Note: the PDK is modified. The flow below ran on ASAP7 with modified .lib files, in which the cells' delays, pin capacitances and power were randomly rescaled. The results are therefore not those of the original ASAP7. The other PDK files (.lef, .gds, wire RC) are unchanged.

<file path="config.mk">
export PLATFORM = asap7
export DESIGN_NAME = phy_rx
export DESIGN_NICKNAME = d
export VERILOG_FILES = /design/src/rtl/phy_pkg.sv /design/src/rtl/phy_rx_lane.sv /design/src/rtl/phy_rx.sv
export SDC_FILE = /design/constraint.sdc
export NUM_CORES = 1
export LEC_CHECK = 0
export BUFFER_PORTS_ARGS = -buffer_cell BUFx2_ASAP7_75t_R
export CAP_MARGIN = 20
export CORE_AREA = 1.5 1.5 13.7 13.9
export CORNER = TC
export CTS_CLUSTER_DIAMETER = 25
export CTS_CLUSTER_SIZE = 24
export DETAILED_ROUTE_END_ITERATION = 8
export DIE_AREA = 0 0 15.2 15.4
export PLACE_DENSITY = 0.71
export SLEW_MARGIN = 40
export SYNTH_ARGS = -nofsm -noshare
export SYNTH_HDL_FRONTEND = slang
export SYNTH_HIERARCHICAL = 1
export SYNTH_MINIMUM_KEEP_SIZE = 0
export SYNTH_SLANG_ARGS = --single-unit
export TC_NLDM_LIB_FILES = /design/modified/asap7sc7p5t_AO_RVT_TT_nldm_211120.lib /design/modified/asap7sc7p5t_INVBUF_RVT_TT_nldm_220122.lib /design/modified/asap7sc7p5t_OA_RVT_TT_nldm_211120.lib /design/modified/asap7sc7p5t_SIMPLE_RVT_TT_nldm_211120.lib /design/modified/asap7sc7p5t_SEQ_RVT_TT_nldm_220123.lib
</file>
<file path="constraint.sdc">
# times in ps, capacitances in fF
create_clock -name clk_32f -period 190 [get_ports clk_32f]
set_clock_uncertainty 15 [all_clocks]
set_input_delay 9.5 -clock clk_32f [delete_from_list [all_inputs] [get_ports clk_32f]]
set_output_delay 9.5 -clock clk_32f [all_outputs]
set_load 0.5 [all_outputs]
</file>
<file path="src/rtl/phy_pkg.sv">
// Shared definitions for the two-lane serial PHY (phy_tx / phy_rx).
// Holds the link defaults and the receive FSM state encoding.
package phy_pkg;

    localparam logic [7:0]  COMMA_DEFAULT    = 8'hBC;
    localparam int unsigned LOCK_CNT_DEFAULT = 4;
    localparam int unsigned ERR_CNT_DEFAULT  = 4;

    typedef enum logic [1:0] {
        StSearch = 2'd0,
        StLock   = 2'd1,
        StActive = 2'd2
    } phy_state_e;

endpackage

</file>
<file path="src/rtl/phy_rx_lane.sv">
// One receive lane: 8-bit MSB-first shift register and the byte window it presents.
// byte_o includes the bit sampled at the current edge, so it is the complete byte at a boundary.
module phy_rx_lane
    import phy_pkg::*;
#(
    parameter logic [7:0] Comma = COMMA_DEFAULT
) (
    input  logic       clk_i,
    input  logic       reset_i,
    input  logic       bit_i,
    output logic [7:0] byte_o,
    output logic       comma_o
);

    logic [7:0] shift_q;
    logic [7:0] shift_d;

    always_comb begin
        shift_d = {shift_q[6:0], bit_i};
        byte_o  = shift_d;
        comma_o = (shift_d == Comma);
    end

    always_ff @(posedge clk_i) begin
        if (reset_i) begin
            shift_q <= 8'h00;
        end else begin
            shift_q <= shift_d;
        end
    end

endmodule

</file>
<file path="src/rtl/phy_rx.sv">
// Two-lane serial receiver: comma alignment/lock FSM and 32-bit word reassembly.
// Lane 0 carries Data[31:16], lane 1 carries Data[15:0], high byte pair first.
module phy_rx
    import phy_pkg::*;
#(
    parameter logic [7:0]  COMMA    = COMMA_DEFAULT,
    parameter int unsigned LOCK_CNT = LOCK_CNT_DEFAULT,
    parameter int unsigned ERR_CNT  = ERR_CNT_DEFAULT
) (
    input  logic        clk_32f,
    input  logic        reset,
    input  logic        Data_in_1bit_0,
    input  logic        Data_in_1bit_1,
    output logic [31:0] Data_out,
    output logic        valid_out,
    output logic        active_out,
    output logic        err_out
);

    logic [7:0] byte0, byte1;
    logic       comma0, comma1;

    phy_rx_lane #(.Comma(COMMA)) u_lane0 (
        .clk_i   (clk_32f),
        .reset_i (reset),
        .bit_i   (Data_in_1bit_0),
        .byte_o  (byte0),
        .comma_o (comma0)
    );

    phy_rx_lane #(.Comma(COMMA)) u_lane1 (
        .clk_i   (clk_32f),
        .reset_i (reset),
        .bit_i   (Data_in_1bit_1),
        .byte_o  (byte1),
        .comma_o (comma1)
    );

    phy_state_e  state_q, state_d;
    logic [2:0]  bit_cnt_q, bit_cnt_d;
    logic [7:0]  comma_cnt_q, comma_cnt_d;
    logic [7:0]  err_cnt_q, err_cnt_d;
    logic        phase_q, phase_d;
    logic [31:0] word_q, word_d;
    logic        pend_q, pend_d;
    logic [31:0] data_out_q;
    logic        valid_q, active_q, err_q, err_d;
    logic        boundary, both_comma, none_comma;

    always_comb begin
        state_d     = state_q;
        bit_cnt_d   = bit_cnt_q + 3'd1;
        comma_cnt_d = comma_cnt_q;
        err_cnt_d   = err_cnt_q;
        phase_d     = phase_q;
        word_d      = word_q;
        pend_d      = 1'b0;
        err_d       = 1'b0;
        boundary    = (bit_cnt_q == 3'd7);
        both_comma  = comma0 & comma1;
        none_comma  = ~comma0 & ~comma1;

        unique case (state_q)
            StSearch: begin
                // Bit-level hunt: a comma on both lanes defines the byte boundary.
                if (both_comma) begin
                    bit_cnt_d   = 3'd0;
                    comma_cnt_d = 8'd1;
                    state_d     = StLock;
                end
            end
            StLock: begin
                if (boundary) begin
                    if (both_comma) begin
                        comma_cnt_d = comma_cnt_q + 8'd1;
                        if (comma_cnt_d == 8'(LOCK_CNT)) begin
                            state_d     = StActive;
                            comma_cnt_d = 8'd0;
                            err_cnt_d   = 8'd0;
                            phase_d     = 1'b0;
                        end
                    end else begin
                        state_d     = StSearch;
                        comma_cnt_d = 8'd0;
                    end
                end
            end
            StActive: begin
                if (boundary) begin
                    if (both_comma) begin
                        phase_d   = 1'b0;
                        err_cnt_d = 8'd0;
                    end else if (none_comma) begin
                        err_cnt_d = 8'd0;
                        if (!phase_q) begin
                            word_d[31:24] = byte0;
                            word_d[15:8]  = byte1;
                            phase_d       = 1'b1;
                        end else begin
                            word_d[23:16] = byte0;
                            word_d[7:0]   = byte1;
                            phase_d       = 1'b0;
                            pend_d        = 1'b1;
                        end
                    end else begin
                        // Lane mismatch: drop any half-assembled word.
                        err_d     = 1'b1;
                        phase_d   = 1'b0;
                        err_cnt_d = err_cnt_q + 8'd1;
                        if (err_cnt_d == 8'(ERR_CNT)) begin
                            state_d   = StSearch;
                            err_cnt_d = 8'd0;
                        end
                    end
                end
            end
            default: state_d = StSearch;
        endcase
    end

    always_ff @(posedge clk_32f) begin
        if (reset) begin
            state_q     <= StSearch;
            bit_cnt_q   <= 3'd0;
            comma_cnt_q <= 8'd0;
            err_cnt_q   <= 8'd0;
            phase_q     <= 1'b0;
            word_q      <= 32'h0;
            pend_q      <= 1'b0;
            data_out_q  <= 32'h0;
            valid_q     <= 1'b0;
            active_q    <= 1'b0;
            err_q       <= 1'b0;
        end else begin
            state_q     <= state_d;
            bit_cnt_q   <= bit_cnt_d;
            comma_cnt_q <= comma_cnt_d;
            err_cnt_q   <= err_cnt_d;
            phase_q     <= phase_d;
            word_q      <= word_d;
            pend_q      <= pend_d;
            if (pend_q) begin
                data_out_q <= word_q;
            end
            valid_q     <= pend_q;
            active_q    <= (state_q == StActive);
            err_q       <= err_d;
        end
    end

    assign Data_out   = data_out_q;
    assign valid_out  = valid_q;
    assign active_out = active_q;
    assign err_out    = err_q;

endmodule

</file>
<file path="asap7_excerpts/config.mk">
# From asap7/config.mk (excerpt)
# A value set with ?= is a default, which the design's own settings replace.
export DONT_USE_CELLS          = *x1p*_ASAP7* *xp*_ASAP7*
export DONT_USE_CELLS          += SDF* ICG*
export PLACE_DENSITY ?= 0.60
export MIN_ROUTING_LAYER       ?= M2
export MIN_CLK_ROUTING_LAYER   ?= M4
export MAX_ROUTING_LAYER       ?= M7
</file>
<file path="asap7_excerpts/tech.lef">
# From asap7/lef/asap7_tech_1x_201209.lef (excerpt)
LAYER M2
  TYPE ROUTING ;
  DIRECTION HORIZONTAL ;
  WIDTH 0.018 ;
  PITCH 0.045 0.036 ;
END M2
LAYER M3
  TYPE ROUTING ;
  DIRECTION VERTICAL ;
  PITCH 0.036 ;
  WIDTH 0.018 ;
END M3
LAYER M4
  TYPE ROUTING ;
  DIRECTION HORIZONTAL ;
  PITCH 0.048 ;
  WIDTH 0.024 ;
END M4
LAYER M5
  TYPE ROUTING ;
  DIRECTION VERTICAL ;
  PITCH 0.048 ;
  WIDTH 0.024 ;
END M5
LAYER M6
  TYPE ROUTING ;
  DIRECTION HORIZONTAL ;
  PITCH 0.064 ;
  WIDTH 0.032 ;
END M6
LAYER M7
  TYPE ROUTING ;
  DIRECTION VERTICAL ;
  PITCH 0.064 ;
  WIDTH 0.032 ;
  TYPE ROUTING ;
  DIRECTION VERTICAL ;
END M7
# From asap7/lef/asap7sc7p5t_28_R_1x_220121a.lef (excerpt)
SITE asap7sc7p5t
  CLASS CORE ;
  SIZE 0.054 BY 0.270 ;
END asap7sc7p5t
</file>
<file path="asap7_excerpts/setRC.tcl">
# From asap7/setRC.tcl (excerpt)
# Resistance in kohm and capacitance in fF, per um of wire. Final timing uses extracted values instead.
set_layer_rc -layer M2 -resistance 4.62311E-02 -capacitance 1.84542E-01
set_layer_rc -layer M3 -resistance 3.63251E-02 -capacitance 1.53955E-01
set_layer_rc -layer M4 -resistance 2.03083E-02 -capacitance 1.89434E-01
set_layer_rc -layer M5 -resistance 1.93005E-02 -capacitance 1.71593E-01
set_layer_rc -layer M6 -resistance 1.18619E-02 -capacitance 1.76146E-01
set_layer_rc -layer M7 -resistance 1.25311E-02 -capacitance 1.47030E-01
set_wire_rc -signal -resistance 3.23151E-02 -capacitance 1.73323E-01
set_wire_rc -clock -resistance 5.13971E-02 -capacitance 1.44549E-01
</file>
<file path="asap7_excerpts/modified/cells.lib">
/* modified .lib (not the original values) */
/* Excerpt of the modified library that the flow read. It holds, for a selection of cell families,
   the type with the most total area after synthesis of the first run. It also covers part of the
   worst setup path after synthesis of the first run. Delay tables are given for some arcs of that
   path, cut to the rows and columns near its slews and loads. Of an arc's conditions, only those
   that set its delay on the path are kept. Further tables are examples, with their first few index
   points only. Units and nominal conditions, the same in each file, are given once. Other cells,
   attributes and tables are omitted. */
/* /design/modified/asap7sc7p5t_AO_RVT_TT_nldm_211120.lib (modified) */
library (asap7sc7p5t_AO_RVT_TT_nldm_211120) {
  delay_model : table_lookup;
  capacitive_load_unit (1,ff);
  leakage_power_unit : "1pW";
  time_unit : "1ps";
  voltage_unit : "1V";
  nom_voltage : 0.7;
  lu_table_template (delay_template_7x7_x1) {
    variable_1 : input_net_transition;
    variable_2 : total_output_net_capacitance;
  }
  cell (AO21x1_ASAP7_75t_R) {
    area : 0.08748;
    leakage_power () {
      value : 167.44;
    }
    pin (Y) {
      direction : output;
      function : "(A1 * A2) + (B)";
      timing () {
        related_pin : "A1";
        timing_sense : positive_unate;
        timing_type : combinational;
        cell_rise (delay_template_7x7_x1) {
          index_1 ("5, 10, 20");
          index_2 ("0.72, 1.44, 2.88");
          values ( \
            "10.9385, 13.0855, 16.9867", \
            "11.6654, 13.8113, 17.7089", \
            "13.0005, 15.1486, 19.0542" \
          );
        }
      }
    }
    pin (A1) {
      direction : input;
      capacitance : 0.633868;
    }
    pin (A2) {
      direction : input;
      capacitance : 0.649823;
    }
    pin (B) {
      direction : input;
      capacitance : 0.65064;
    }
  }
}
/* /design/modified/asap7sc7p5t_INVBUF_RVT_TT_nldm_220122.lib (modified) */
library (asap7sc7p5t_INVBUF_RVT_TT_nldm_211120) {
  lu_table_template (delay_template_7x7_x1) {
    variable_1 : input_net_transition;
    variable_2 : total_output_net_capacitance;
  }
  cell (BUFx2_ASAP7_75t_R) {
    area : 0.0729;
    leakage_power () {
      value : 133.697;
    }
    pin (Y) {
      direction : output;
      function : "A";
      timing () {
        related_pin : "A";
        timing_sense : positive_unate;
        timing_type : combinational;
        cell_rise (delay_template_7x7_x1) {
          index_1 ("5, 10");
          index_2 ("2.88, 5.76, 11.52");
          values ( \
            "12.0919, 15.6595, 22.4896", \
            "13.1117, 16.7447, 23.5342" \
          );
        }
      }
    }
    pin (A) {
      direction : input;
      capacitance : 0.470166;
    }
  }
  cell (INVx1_ASAP7_75t_R) {
    area : 0.04374;
    leakage_power () {
      value : 75.2034;
    }
    pin (Y) {
      direction : output;
      function : "!A";
      timing () {
        related_pin : "A";
        timing_sense : negative_unate;
        timing_type : combinational;
        cell_rise (delay_template_7x7_x1) {
          index_1 ("5, 10");
          index_2 ("0.72, 1.44");
          values ( \
            "5.73293, 8.16824", \
            "7.22047, 9.6412" \
          );
        }
      }
    }
    pin (A) {
      direction : input;
      capacitance : 0.526939;
    }
  }
}
/* /design/modified/asap7sc7p5t_OA_RVT_TT_nldm_211120.lib (modified) */
library (asap7sc7p5t_OA_RVT_TT_nldm_211120) {
  lu_table_template (delay_template_7x7_x1) {
    variable_1 : input_net_transition;
    variable_2 : total_output_net_capacitance;
  }
  power_lut_template (power_template_7x7_x1) {
    variable_1 : input_transition_time;
    variable_2 : total_output_net_capacitance;
  }
  cell (OA211x2_ASAP7_75t_R) {
    area : 0.11664;
    leakage_power () {
      value : 152.108;
    }
    pin (Y) {
      direction : output;
      function : "(A1 * B * C) + (A2 * B * C)";
      timing () {
        related_pin : "A1";
        timing_sense : positive_unate;
        timing_type : combinational;
        cell_rise (delay_template_7x7_x1) {
          index_1 ("5, 10");
          index_2 ("1.44, 2.88, 5.76");
          values ( \
            "19.5369, 22.6461, 27.8372", \
            "20.5833, 23.6964, 28.8814" \
          );
        }
      }
      internal_power () {
        related_pin : "C";
        when : "(!A1 * A2 * B)";
        rise_power (power_template_7x7_x1) {
          index_1 ("5, 10");
          index_2 ("1.44, 2.88, 5.76");
          values ( \
            "0.244484, 0.252515, 0.262775", \
            "0.241924, 0.250135, 0.2611" \
          );
        }
      }
    }
    pin (A1) {
      direction : input;
      capacitance : 0.575949;
    }
    pin (A2) {
      direction : input;
      capacitance : 0.609951;
    }
    pin (B) {
      direction : input;
      capacitance : 0.464698;
    }
    pin (C) {
      direction : input;
      capacitance : 0.477256;
    }
  }
}
/* /design/modified/asap7sc7p5t_SIMPLE_RVT_TT_nldm_211120.lib (modified) */
library (asap7sc7p5t_SIMPLE_RVT_TT_nldm_211120) {
  lu_table_template (delay_template_7x7_x1) {
    variable_1 : input_net_transition;
    variable_2 : total_output_net_capacitance;
  }
  power_lut_template (power_template_7x7_x1) {
    variable_1 : input_transition_time;
    variable_2 : total_output_net_capacitance;
  }
  cell (AND3x1_ASAP7_75t_R) {
    area : 0.08748;
    leakage_power () {
      value : 106.806;
    }
    pin (Y) {
      direction : output;
      function : "(A * B * C)";
    }
    pin (A) {
      direction : input;
      capacitance : 0.737194;
    }
    pin (B) {
      direction : input;
      capacitance : 0.691269;
    }
    pin (C) {
      direction : input;
      capacitance : 0.690362;
    }
  }
  cell (AND5x2_ASAP7_75t_R) {
    area : 0.2916;
    pin (Y) {
      direction : output;
      function : "(A * B * C * D * E)";
      timing () {
        related_pin : "D";
        timing_sense : positive_unate;
        timing_type : combinational;
        cell_rise (delay_template_7x7_x1) {
          index_1 ("5, 10");
          index_2 ("5.76, 11.52");
          values ( \
            "24.1433, 30.5542", \
            "24.7972, 31.2287" \
          );
        }
      }
    }
    pin (A) {
      direction : input;
      capacitance : 1.24677;
    }
    pin (B) {
      direction : input;
      capacitance : 1.18621;
    }
    pin (C) {
      direction : input;
      capacitance : 1.22227;
    }
    pin (D) {
      direction : input;
      capacitance : 1.18452;
    }
    pin (E) {
      direction : input;
      capacitance : 1.16867;
    }
  }
  cell (NAND2x1_ASAP7_75t_R) {
    area : 0.08748;
    leakage_power () {
      value : 137.766;
    }
    pin (Y) {
      direction : output;
      function : "(!A) + (!B)";
      timing () {
        related_pin : "A";
        timing_sense : negative_unate;
        timing_type : combinational;
        cell_rise (delay_template_7x7_x1) {
          index_1 ("5, 10, 20");
          index_2 ("0.72, 1.44");
          values ( \
            "6.4338, 8.27161", \
            "7.49735, 9.39548", \
            "9.76543, 11.6278" \
          );
        }
      }
      internal_power () {
        related_pin : "B";
        rise_power (power_template_7x7_x1) {
          index_1 ("5, 10, 20");
          index_2 ("0.72, 1.44, 2.88");
          values ( \
            "0.283087, 0.294348, 0.303468", \
            "0.27195, 0.280773, 0.290978", \
            "0.260933, 0.267646, 0.277815" \
          );
        }
      }
    }
    pin (A) {
      direction : input;
      capacitance : 1.0595;
    }
    pin (B) {
      direction : input;
      capacitance : 1.05965;
    }
  }
  cell (NOR2x1_ASAP7_75t_R) {
    area : 0.08748;
    leakage_power () {
      value : 109.964;
    }
    pin (Y) {
      direction : output;
      function : "(!A * !B)";
      timing () {
        related_pin : "A";
        timing_sense : negative_unate;
        timing_type : combinational;
        cell_rise (delay_template_7x7_x1) {
          index_1 ("5, 10");
          index_2 ("0.72, 1.44, 2.88");
          values ( \
            "4.74803, 6.18335, 9.01095", \
            "5.51725, 6.9639, 9.8062" \
          );
        }
      }
    }
    pin (A) {
      direction : input;
      capacitance : 0.951292;
    }
    pin (B) {
      direction : input;
      capacitance : 0.966321;
    }
  }
  cell (OR3x1_ASAP7_75t_R) {
    area : 0.08748;
    leakage_power () {
      value : 99.7744;
    }
    pin (Y) {
      direction : output;
      function : "(A) + (B) + (C)";
    }
    pin (A) {
      direction : input;
      capacitance : 0.609254;
    }
    pin (B) {
      direction : input;
      capacitance : 0.569654;
    }
    pin (C) {
      direction : input;
      capacitance : 0.569948;
    }
  }
  cell (OR4x1_ASAP7_75t_R) {
    area : 0.10206;
    pin (Y) {
      direction : output;
      function : "(A) + (B) + (C) + (D)";
      timing () {
        related_pin : "C";
        timing_sense : positive_unate;
        timing_type : combinational;
        cell_fall (delay_template_7x7_x1) {
          index_1 ("5, 10, 20");
          index_2 ("0.72, 1.44, 2.88, 5.76");
          values ( \
            "28.4187, 31.6292, 36.8559, 45.5728", \
            "29.2475, 32.4633, 37.6827, 46.4001", \
            "30.8445, 34.0724, 39.2776, 48.0033" \
          );
        }
      }
    }
    pin (A) {
      direction : input;
      capacitance : 0.61406;
    }
    pin (B) {
      direction : input;
      capacitance : 0.568411;
    }
    pin (C) {
      direction : input;
      capacitance : 0.56421;
    }
    pin (D) {
      direction : input;
      capacitance : 0.584249;
    }
  }
  cell (XNOR2x2_ASAP7_75t_R) {
    area : 0.16038;
    leakage_power () {
      value : 364.267;
    }
    pin (Y) {
      direction : output;
      function : "(A * B) + (!A * !B)";
      timing () {
        related_pin : "A";
        timing_sense : negative_unate;
        timing_type : combinational;
        when : "!B";
        cell_fall (delay_template_7x7_x1) {
          index_1 ("5, 10, 20, 40");
          index_2 ("1.44, 2.88");
          values ( \
            "18.9044, 20.9383", \
            "19.8425, 21.8759", \
            "21.582, 23.6067", \
            "24.1922, 26.2196" \
          );
        }
      }
    }
    pin (A) {
      direction : input;
      capacitance : 0.855936;
    }
    pin (B) {
      direction : input;
      capacitance : 0.827506;
    }
  }
}
/* /design/modified/asap7sc7p5t_SEQ_RVT_TT_nldm_220123.lib (modified) */
library (asap7sc7p5t_SEQ_RVT_TT_nldm_220123) {
  lu_table_template (delay_template_7x7) {
    variable_1 : input_net_transition;
    variable_2 : total_output_net_capacitance;
  }
  power_lut_template (passive_power_template_7x1) {
    variable_1 : input_transition_time;
  }
  cell (DFFHQNx1_ASAP7_75t_R) {
    area : 0.2916;
    leakage_power () {
      value : 266.495;
    }
    pin (QN) {
      direction : output;
      function : "IQN";
      timing () {
        related_pin : "CLK";
        timing_sense : non_unate;
        timing_type : rising_edge;
        cell_rise (delay_template_7x7) {
          index_1 ("5, 10");
          index_2 ("1.44, 2.88");
          values ( \
            "30.0199, 34.623", \
            "31.024, 35.6281" \
          );
        }
      }
    }
    pin (CLK) {
      direction : input;
      capacitance : 0.583925;
      internal_power () {
        when : "(!D * !QN)";
        fall_power (passive_power_template_7x1) {
          index_1 ("5, 10, 20");
          values ( \
            "0.745988, 0.741527, 0.733858" \
          );
        }
      }
    }
    pin (D) {
      direction : input;
      capacitance : 0.687351;
    }
    ff (IQN,IQNN) {
      clocked_on : "CLK";
      next_state : "!D";
    }
  }
}
</file>
The following results are with the modified .lib, not the original.
Word level (Yosys, flattened, before mapping). Index checks and enable logic that the tools add are counted.

$add $sub $neg: 3. Equality and inequality tests: 16. Mux-type cells: 34. Bitwise gates (word level): 9. Reductions and logical operators: 10.

Operators by type and width (count): $mux W8 (11); $pmux W8 S2 (2); $add A8 B1 Y8 const B (2); $eq A8 B3 Y1 const B (2); $eq A8 B8 Y1 const B (2); $mux W2 (8); $ne A2 B2 Y1 const B (8); $reduce_and A5 Y1 (3); $mux W1 (9); $not A1 Y1 (7); $reduce_and A7 Y1 (1); $mux W3 (2); $pmux W2 S3 (1); $reduce_or A5 Y1 (1); $reduce_bool A2 Y1 (2); $reduce_or A4 Y1 (1); $add A3 B1 Y3 const B (1); $eq A3 B3 Y1 const B (1); $ne A3 B3 Y1 const B (1); $reduce_and A3 Y1 (1); $and A1 B1 Y1 (2); $eq A2 B1 Y1 const B (1); $eq A2 B2 Y1 const B (1); $logic_not A2 Y1 (1); $pmux W1 S2 (1).

Bits in registers: 104. Input bits: 4. Output and inout bits: 35. Word-level logic and storage cells: 86.

Logic depth before layout (Yosys ltp). Gate-level depths: netlist of the first run.

Word-level depth: 7. Mapped depth: 9. Mapped depth without buffers: 7.

By module. Netlist of the first run, hierarchy kept.

By module, submodules not included: phy_rx (times used 1, cells each 444, area each 57.343 sq um, seq. area each 26.244 sq um); phy_rx_lane (times used 2, cells each 28, area each 3.835 sq um, seq. area each 2.041 sq um).

Worst setup path after synthesis of the first run. Ideal clock, no wire load.

Path kind: reg2reg. Start point: register u_lane0.shift_q[0]. End point: register err_cnt_q[3]. Library setup time: 10.4 ps. Arrival: 177.9 ps. Required time: 164.6 ps. Slack: -13.3 ps. Stages on the path, launching flop included: 8. Buffers on the path: 1. Clock period less this slack: 203.3 ps. Cells stage by stage: DFFHQNx1 -> AND2x4 -> AND5x2 -> BUFx2 -> XNOR2x2 -> OR4x1 -> OR5x1 -> NAND2x1.

Longest elaborated chain between the ends: 7. Elaborated cells between the ends (all ways): 10. Those cells by class: eq/ne: 2; mux: 4; bitwise: 3; reduce/logical: 1.

RTL lines: start: declaration (RTL line phy_rx_lane.sv:15) `logic [7:0] shift_q;`; start signal: assignment (RTL line phy_rx_lane.sv:28) `shift_q <= shift_d;`; $eq A8 B8 Y1 * (RTL line phy_rx_lane.sv:21) `comma_o = (shift_d == Comma);`; net comma0 (RTL line phy_rx.sv:21) `logic comma0, comma1;`; $not A1 Y1 (RTL line phy_rx.sv:61) `none_comma = ~comma0 & ~comma1;`; $and A1 B1 Y1 (RTL line phy_rx.sv:61); $mux W8 (RTL line phy_rx.sv:93) `end else if (none_comma) begin`; $mux W8 (RTL line phy_rx.sv:90) `if (both_comma) begin`; $mux W8 (RTL line phy_rx.sv:89) `if (boundary) begin`; $pmux W8 S2 (RTL line phy_rx.sv:63) `unique case (state_q)`; end signal: assignment (RTL line phy_rx.sv:138) `err_cnt_q <= err_cnt_d;`; end: declaration (RTL line phy_rx.sv:42) `logic [7:0] err_cnt_q, err_cnt_d;`.

The timed path passes the listed nets; every way through them passes the cells marked *. The select of a mux whose other input is x is not followed. A chain may end at the register's enable or synchronous reset.

Final worst setup path of the first run.
Start point: register u_lane0.shift_q[1]. End point: register word_q[7].

Longest elaborated chain between the ends: 4. Elaborated cells between the ends (all ways): 6. Those cells by class: eq/ne: 1; bitwise: 4; reduce/logical: 1.

RTL lines: $eq A8 B8 Y1 * (RTL line phy_rx_lane.sv:21); net comma0 (RTL line phy_rx.sv:21); $and A1 B1 Y1 or $not A1 Y1 (tied branches) (RTL line phy_rx.sv:60, phy_rx.sv:61); $not A1 Y1 (no line) or $and A1 B1 Y1 (tied branches); $reduce_and A5 Y1 (no line) *; end signal: assignment (RTL line phy_rx.sv:140) `word_q <= word_d;`; end: declaration (RTL line phy_rx.sv:44) `logic [31:0] word_q, word_d;`.

The timed path passes the listed nets; every way through them passes the cells marked *.

Use of the excerpt's cells after synthesis of the first run.
Instances and area: DFFHQNx1 (count 104, area of all instances 30.326 sq um); OA211x2 (count 67, area of all instances 7.815 sq um); NAND2x1 (count 73, area of all instances 6.386 sq um); INVx1 (count 89, area of all instances 3.893 sq um); NOR2x1 (count 23, area of all instances 2.012 sq um); BUFx2 (count 24, area of all instances 1.750 sq um); OR3x1 (count 17, area of all instances 1.487 sq um); AO21x1 (count 12, area of all instances 1.050 sq um); OR4x1 (count 10, area of all instances 1.021 sq um); AND3x1 (count 8, area of all instances 0.700 sq um); AND5x2 (count 2, area of all instances 0.583 sq um); XNOR2x2 (count 2, area of all instances 0.321 sq um); types not in the excerpt (22) (count 69, area of all instances 7.669 sq um); all cells (count 500, area of all instances 65.012 sq um).

Slew, load and delay along the worst setup path after synthesis of the first run. Ideal clock, no wire load.

Path kind: reg2reg. Launch clock arrival: 0.0 ps.

Arcs: DFFHQNx1 (pins CLK->QN, edges rise->rise, input transition 0.0 ps, output load 2.67 fF, cell delay 33.0 ps); AND2x4 (pins B->Y, edges rise->rise, input transition 20.5 ps, output load 1.18 fF, cell delay 10.5 ps); AND5x2 (pins D->Y, edges rise->rise, input transition 4.0 ps, output load 0.47 fF, cell delay 18.1 ps); BUFx2 (pins A->Y, edges rise->rise, input transition 6.3 ps, output load 4.69 fF, cell delay 14.6 ps); XNOR2x2 (pins A->Y, edges rise->fall, input transition 14.4 ps, output load 2.31 fF, cell delay 21.8 ps); OR4x1 (pins C->Y, edges fall->fall, input transition 8.4 ps, output load 1.61 fF, cell delay 32.8 ps); OR5x1 (pins D->Y, edges fall->fall, input transition 16.1 ps, output load 1.02 fF, cell delay 38.7 ps); NAND2x1 (pins A->Y, edges fall->rise, input transition 14.6 ps, output load 0.69 fF, cell delay 8.5 ps).

Arrival: 177.9 ps. Required time: 164.6 ps. Slack: -13.3 ps.

The following results are with the modified .lib, not the original.
==> run_results.csv, run 1 <==
group,metric,value,unit
timing,timing.final.crit_share,1.00,
place,dpl.hpwl,739,um
logic_synthesis,syn_nets,504,
die,start_util,0.440,
timing,fmax,5260,MHz
clocking,clkLatencyLatePin,39,ps
setup_path,regToRegSetupSlack,-0.07,ps
logic_synthesis,ys_seq_area_frac,0.466,
setup_path,required,206,ps
worst_hold_path,hold_start,"Data_in_1bit_0",
final_layout,num_antenna_cells,0,
setup_path,crit_arrival,206,ps
die,die_h,15.4,um
global_routing,grt_pass1_vias,3890,
pwr,peakVddDrop,5.59,mV
clocking,clockBufferDepth,2,
setup_path,critPathKind,"reg2reg",
global_routing,grt_max_degree,75,
global_routing,grt_pass1_wl,1740,um
clocking,clk_pin_slew,20,ps
final_layout,multi_input_area,27.4,um^2
final_layout,final_cells,663,
die,row_count,45,
final_layout,drive_gt1_frac,0.372,
drt,initialDrtViolationCount,83,
drt,avgRoutedWirePerCell,1.55,um
pwr,p_per_area,18600,nW/um^2
final_layout,fillers,730,
die,die_x,15.2,um
clocking,post-cts-setup-buffers,0,
die,die_area,234,um^2
final_layout,final_common_cell,"DFFHQNx1",
timing,worst_pin_slew,150,ps
flow_run,maxCapViolations,0,
timing,hold_viol,0,
logic_synthesis,syn_area_per_cell,0.130,um^2
run_status,violations,"setup timing",
setup_path,reg2reg_depth,7,
clocking,clock_sink_count,104,
die,design.core.area,148,um^2
timing,slew_violations,0,
setup_path,cp-end-kind,"register",
setup_path,cp_max_fo,19,
logic_synthesis,syn-cell-area,65.0,um^2
place,place_inst,635,
final_layout,layout_common_cells,"DFFHQNx1 (104), INVx1 (89), NAND2x1 (69), OA211x2 (67), BUFx2 (50)",
drt,totalWireLength,1030,um
worst_hold_path,hold_path.class,"in2reg",
timing,slew_headroom,0.531,
pwr,leakagePower,88.0,nW
setup_path,r2r-end,"word_q[7]",
final_layout,design_area,74.7,um^2
logic_synthesis,synthDistinctLibCells,34,
clocking,cts_inserted_buffers,9,
timing,setup_slack,-0.0663,ps
timing,setup_violations,1,
global_routing,grt_overflow,0,
logic_synthesis,synth_warnings,34,
drt,antenna_left,0,
timing,rsz0062_at_grt,"yes",
worst_hold_path,hold_depth,6,
die,ios,39,
setup_path,startpoint_type,"register",
drt,vias,4178,
final_layout,fin_util,0.506,
setup_path,r2r_start,"u_lane0/shift_q[1]",
worst_hold_path,min_to,"u_lane0/shift_q[0]",
clocking,cts_root_buf,"BUFx4",
drt,avgViaCountPerCell,6.30,
drt,drc,0,
clocking,cts_tree,"built",
place,port_buffers,38,
place,gp_congestion,0.516,
timing,fin_tns_setup,-0.0663,ps
place,placed_area,71.8,um^2
logic_synthesis,yosys_register_bits,104,
final_layout,final_nets,572,
global_routing,grt.total_usage,0.0557,
logic_synthesis,postSynthCellCount,500,
final_layout,seqCellArea,30.3,um^2
drt,firstDrtPassIters,3,
final_layout,syn_to_final_growth,14.9,%
timing,min_period,190,ps
clocking,cts_htree_levels,3,
run_status,outcome,"finished, violations left",
-- state kept, by name, indices dropped and copies added, names as in the netlist --
signal and flops:
Data_out 32, active_out 1, bit_cnt_q 3, comma_cnt_q 8, err_cnt_q 8, err_out 1, pend_q 1, phase_q 1
state_q 2, u_lane0/shift_q 7, u_lane1/shift_q 7, valid_out 1, word_q 32
-- report_power, final --
group / total (mW) / leakage (nW) / internal [mW] / switching [mW]
Clock: 0.494 / 2.57 / 0.246 / 0.248
Sequential: 0.847 / 26.4 / 0.844 / 0.00290
Combinational: 0.0472 / 59.0 / 0.0262 / 0.0210
Total: 1.39 / 88.0 / 1.12 / 0.272
-- worst max path at each step --
stage / cells after the start / end / slack (ps) / startpoint
detailed placement: 7 / word_q[20] / 2 / u_lane0/shift_q[1]
global route: 7 / word_q[20] / -0.9 / u_lane1/shift_q[1]
floorplan: 9 / word_q[20] / -3 / u_lane0/shift_q[0]
finish: 7 / word_q[7] / -0.07 / u_lane0/shift_q[1]
CTS: 7 / word_q[21] / 2 / u_lane0/shift_q[1]
global placement: 6 / err_cnt_q[1] / 5 / u_lane1/shift_q[1]
-- layout make-up --
cell class                 instances  area share
timing repair buffer              95       0.107
inverter                          96      0.0581
sequential                       104       0.406
clock buffer                      12      0.0181
multi-input combinational        262       0.367
clock inverter                     4     0.00859
tap                               90      0.0351
-- cell usage after synthesis (all sizes together) --
cell type,count,area [um^2]
DFFHQN,104,30.3
INV,96,4.34
NAND2,73,6.39
OA211,67,7.81
BUF,38,3.27
NOR2,23,2.01
OR3,17,1.49
AO21,13,1.15
OR4,10,1.02
AND3,8,0.700
AOI21,8,0.933
AND2,7,0.729
AND4,5,0.525
OAI21,5,0.583
OA21,4,0.408
OR2,4,0.350
AND5,3,0.700
NAND3,3,0.481
NOR3,3,0.481
OR5,2,0.233
XNOR2,2,0.321
XOR2,2,0.321
AO221,1,0.146
AO32,1,0.117
AOI211,1,0.175
-- layer usage --
metal / wire (um) / share of wire / global-route usage / vias to the layer above
M7: 0 / 0 / 0 / -
M6: 0 / 0 / 0 / 0
M5: 28 / 0.027 / 0.0211 / 0
M4: 55 / 0.054 / 0.0132 / 31
M3: 498 / 0.48 / 0.105 / 149
M2: 444 / 0.43 / 0.132 / 2246
M1: - / - / - / 1752
-- metrics by stage --
stage                     hold WS, ps  setup slack (ps)  power [mW]
final                            6.42           -0.0663        1.39
after floorplan                 -3.16             -3.40       0.915
after global placement           10.9              5.02       0.921
after detailed placement         11.0              2.43       0.921
after global routing             5.79            -0.910        1.41
after CTS                        6.43              2.31        1.40
-- kinds of logic (layout without fill, tap and decap cells) --
family / after synthesis / after routing / synth area share
compound gates: 100 / 100 / 0.174
flops: 104 / 104 / 0.466
buf+inv: 134 / 207 / 0.117
xor+xnor: 4 / 4 / 0.00987
simple gates: 158 / 158 / 0.232
-- critical path, cell delays in order, from the launching register on --
cell      delay (ps)
DFFHQNx1          34
INVx2              8
AND5x2            15
OR4x1             32
OR3x1             27
BUFx6f            14
NAND2x1            9
OA211x2           20
-- what timing repair did --
| item | 4_1_cts | 5_1_grt |
|---|---|---|
| gates resized for setup | 0 | 4 |
| endpoints found under the setup margin | 0 | 16 |
| endpoints found under the hold margin | 21 | 0 |
| hold buffers | 12 | 0 |
(Power assumes the default switching activity.)
==> run 2, diff against run 1 <==
--- a/config.mk
+++ b/config.mk
@@ -7,12 +7,12 @@
 export LEC_CHECK = 0
 export BUFFER_PORTS_ARGS = -buffer_cell BUFx2_ASAP7_75t_R
 export CAP_MARGIN = 20
-export CORE_AREA = 1.5 1.5 13.7 13.9
+export CORE_AREA = 1.5 1.5 10.1 18.8
 export CORNER = TC
 export CTS_CLUSTER_DIAMETER = 25
 export CTS_CLUSTER_SIZE = 24
 export DETAILED_ROUTE_END_ITERATION = 8
-export DIE_AREA = 0 0 15.2 15.4
+export DIE_AREA = 0 0 11.6 20.3
 export PLACE_DENSITY = 0.71
 export SLEW_MARGIN = 40
 export SYNTH_ARGS = -nofsm -noshare
The following results are with the modified .lib, not the original.
==> run 2 against run 1 <==
- the flow still finishes with violations (setup timing)
- sequential cell count did not move
- combinational power is 3% higher
- final cell count grew 6.8%
- critical path depth is the same
- design area increased by 3.0%
- non-clock buffer count up 9
- clock power decreased by 0.8%
- global-route usage down 0.21 points
- fmax down 0.42%
- first-iteration DRC count grew 48%
- clock-buffer cell count shrank 1
- setup slack worse by 0.81 ps
- critical endpoint is now word_q[28]
==> run_results.csv, run 2 (synthesis gave the netlist of run 1 again) <==
group,metric,value,unit
run_status,outcome,"finished, violations left",
run_status,violations,"setup timing",
clocking,clockBufferDepth,2,
pwr,power_switching,0.269,mW
clocking,clock_sink_count,104,
place,gp_congestion,0.513,
clocking,cts_htree_levels,3,
final_layout,drive_gt1_frac,0.383,
timing,fmax,5240,MHz
final_layout,layout_common_cells,"DFFHQNx1 (104), INVx1 (89), NAND2x1 (68), OA211x2 (67), BUFx2 (48)",
worst_hold_path,hold_path.class,"in2reg",
worst_hold_path,min_to,"u_lane1/shift_q[0]",
drt,initialDrtViolationCount,123,
clocking,cts_inserted_buffers,9,
clocking,clkLatencyLatePin,39,ps
pwr,p_per_area,18000,nW/um^2
final_layout,multi_input_area,27.5,um^2
flow_run,maxCapViolations,0,
final_layout,syn_to_final_growth,18.3,%
final_layout,fillers,773,
final_layout,final_common_cell,"DFFHQNx1",
drt,avgRoutedWirePerCell,1.42,um
pwr,intPower,1.12,mW
final_layout,seqCellArea,30.3,um^2
setup_path,r2r-end,"word_q[28]",
final_layout,num_antenna_cells,0,
drt,wl_m3,551,um
drt,drt-m2-wl,373,um
pwr,power_frac_comb,0.035,
global_routing,grt.total_usage,0.0536,
pwr,seq_power_share,0.612,
setup_path,r2r_start,"u_lane0/shift_q[0]",
place,dpl.hpwl,766,um
drt,vias,4076,
global_routing,grt_overflow,0,
drt,drc,0,
timing,rsz0062_at_grt,"yes",
die,row_count,63,
setup_path,required,205,ps
drt,avgViaCountPerCell,5.76,
die,die_area,235,um^2
setup_path,crit_arrival,206,ps
pwr,clockPowerShare,0.353,
timing,slew_headroom,0.718,
final_layout,final_nets,581,
final_layout,final_cells,708,
final_layout,fin_util,0.527,
setup_path,critPathKind,"reg2reg",
die,start_util,0.445,
pwr,peakVddDrop,6.13,mV
setup_path,regToRegSetupSlack,-0.9,ps
timing,setup_violations,3,
global_routing,grt_pass1_vias,3922,
setup_path,startpoint_type,"register",
timing,setup_slack,-0.871,ps
die,die_h,20.3,um
timing,worst_pin_slew,90.2,ps
pwr,leakagePower,90.5,nW
clocking,clk_pin_slew,20,ps
drt,antenna_left,0,
worst_hold_path,hold_start,"Data_in_1bit_1",
clocking,cts_root_buf,"BUFx4",
drt,routed-wl-m4,54,um
setup_path,cp-end-kind,"register",
clocking,cts_tree,"built",
die,design.core.area,146,um^2
die,die_x,11.6,um
timing,min_period,191,ps
timing,timing.final.crit_share,1.00,
global_routing,grt_max_degree,35,
setup_path,reg2reg_depth,7,
worst_hold_path,hold_depth,6,
setup_path,cp_max_fo,16,
place,port_buffers,38,
timing,hold_viol,0,
pwr,p_sw_frac,0.194,
die,ios,39,
global_routing,grt_pass1_wl,1690,um
drt,firstDrtPassIters,4,
place,place_inst,673,
drt,totalWireLength,1010,um
timing,slew_violations,0,
run 2: worst max-delay path by stage:
stage	startpoint	to	cells after the start
detailed placement	u_lane0/shift_q[1]	err_cnt_q[3]	7
CTS	u_lane0/shift_q[1]	err_cnt_q[3]	7
finish	u_lane0/shift_q[0]	word_q[28]	7
floorplan	u_lane0/shift_q[0]	word_q[20]	9
global placement	u_lane0/shift_q[1]	err_cnt_q[1]	7
global route	u_lane0/shift_q[1]	err_cnt_q[3]	7
run 2: critical path, stage by stage, from the launching register on:
cell      delay [ps]
DFFHQNx1          34
AND2x4            11
AND5x2            11
OR4x1             32
OR3x1             30
BUFx6f            16
NAND2x1            8
OA211x2           20
run 2: layer usage:
metal,part of all wire,global-route usage,up-vias
M5,0.027,0.0185,0
M6,0,0,0
M2,0.37,0.105,2125
M4,0.054,0.0142,21
M3,0.55,0.121,159
M1,-,-,1771
M7,0,0,-
run 2: power groups by stage:
stage,combinational [mW],clock (mW),sequential (mW)
finish,0.0485,0.490,0.848
global route,0.0502,0.516,0.848
CTS,0.0477,0.498,0.849
detailed placement,0.0416,0,0.882
global placement,0.0416,0,0.881
floorplan,0.0346,0,0.880
run 2: repair_timing:
action                                  in CTS  in global routing
pin swaps                                    3                 10
hold endpoints to repair                    27                  0
setup buffers                                4                  5
endpoints found under the setup margin       3                 30
resized for setup                            0                  4
hold buffers                                10                  0
run 2: stage by stage:
step / TNS, ps / worst slack [ps] / hold WS [ps] / instance area [um^2] / power (mW)
2_1_floorplan: -79.4 / -3.40 / -3.16 / 65.8 / 0.915
3_3_place_gp: -0.939 / -0.496 / 11.1 / 73.2 / 0.923
3_5_place_dp: -16.5 / -6.04 / 11.4 / 73.2 / 0.923
4_1_cts: -0.618 / -0.357 / 6.21 / 76.3 / 1.39
5_1_grt: -56.5 / -4.80 / 5.75 / 76.9 / 1.41
6_report: -2.28 / -0.871 / 7.35 / 76.9 / 1.39
run 2: cell type report:
class                           count  share of cell area
Inverter                           96              0.0565
Timing Repair Buffer              104               0.117
Tap cell                          126              0.0478
Sequential cell                   104               0.394
Multi-Input combinational cell    262               0.357
Clock inverter                      5             0.00948
Clock buffer                       11              0.0172
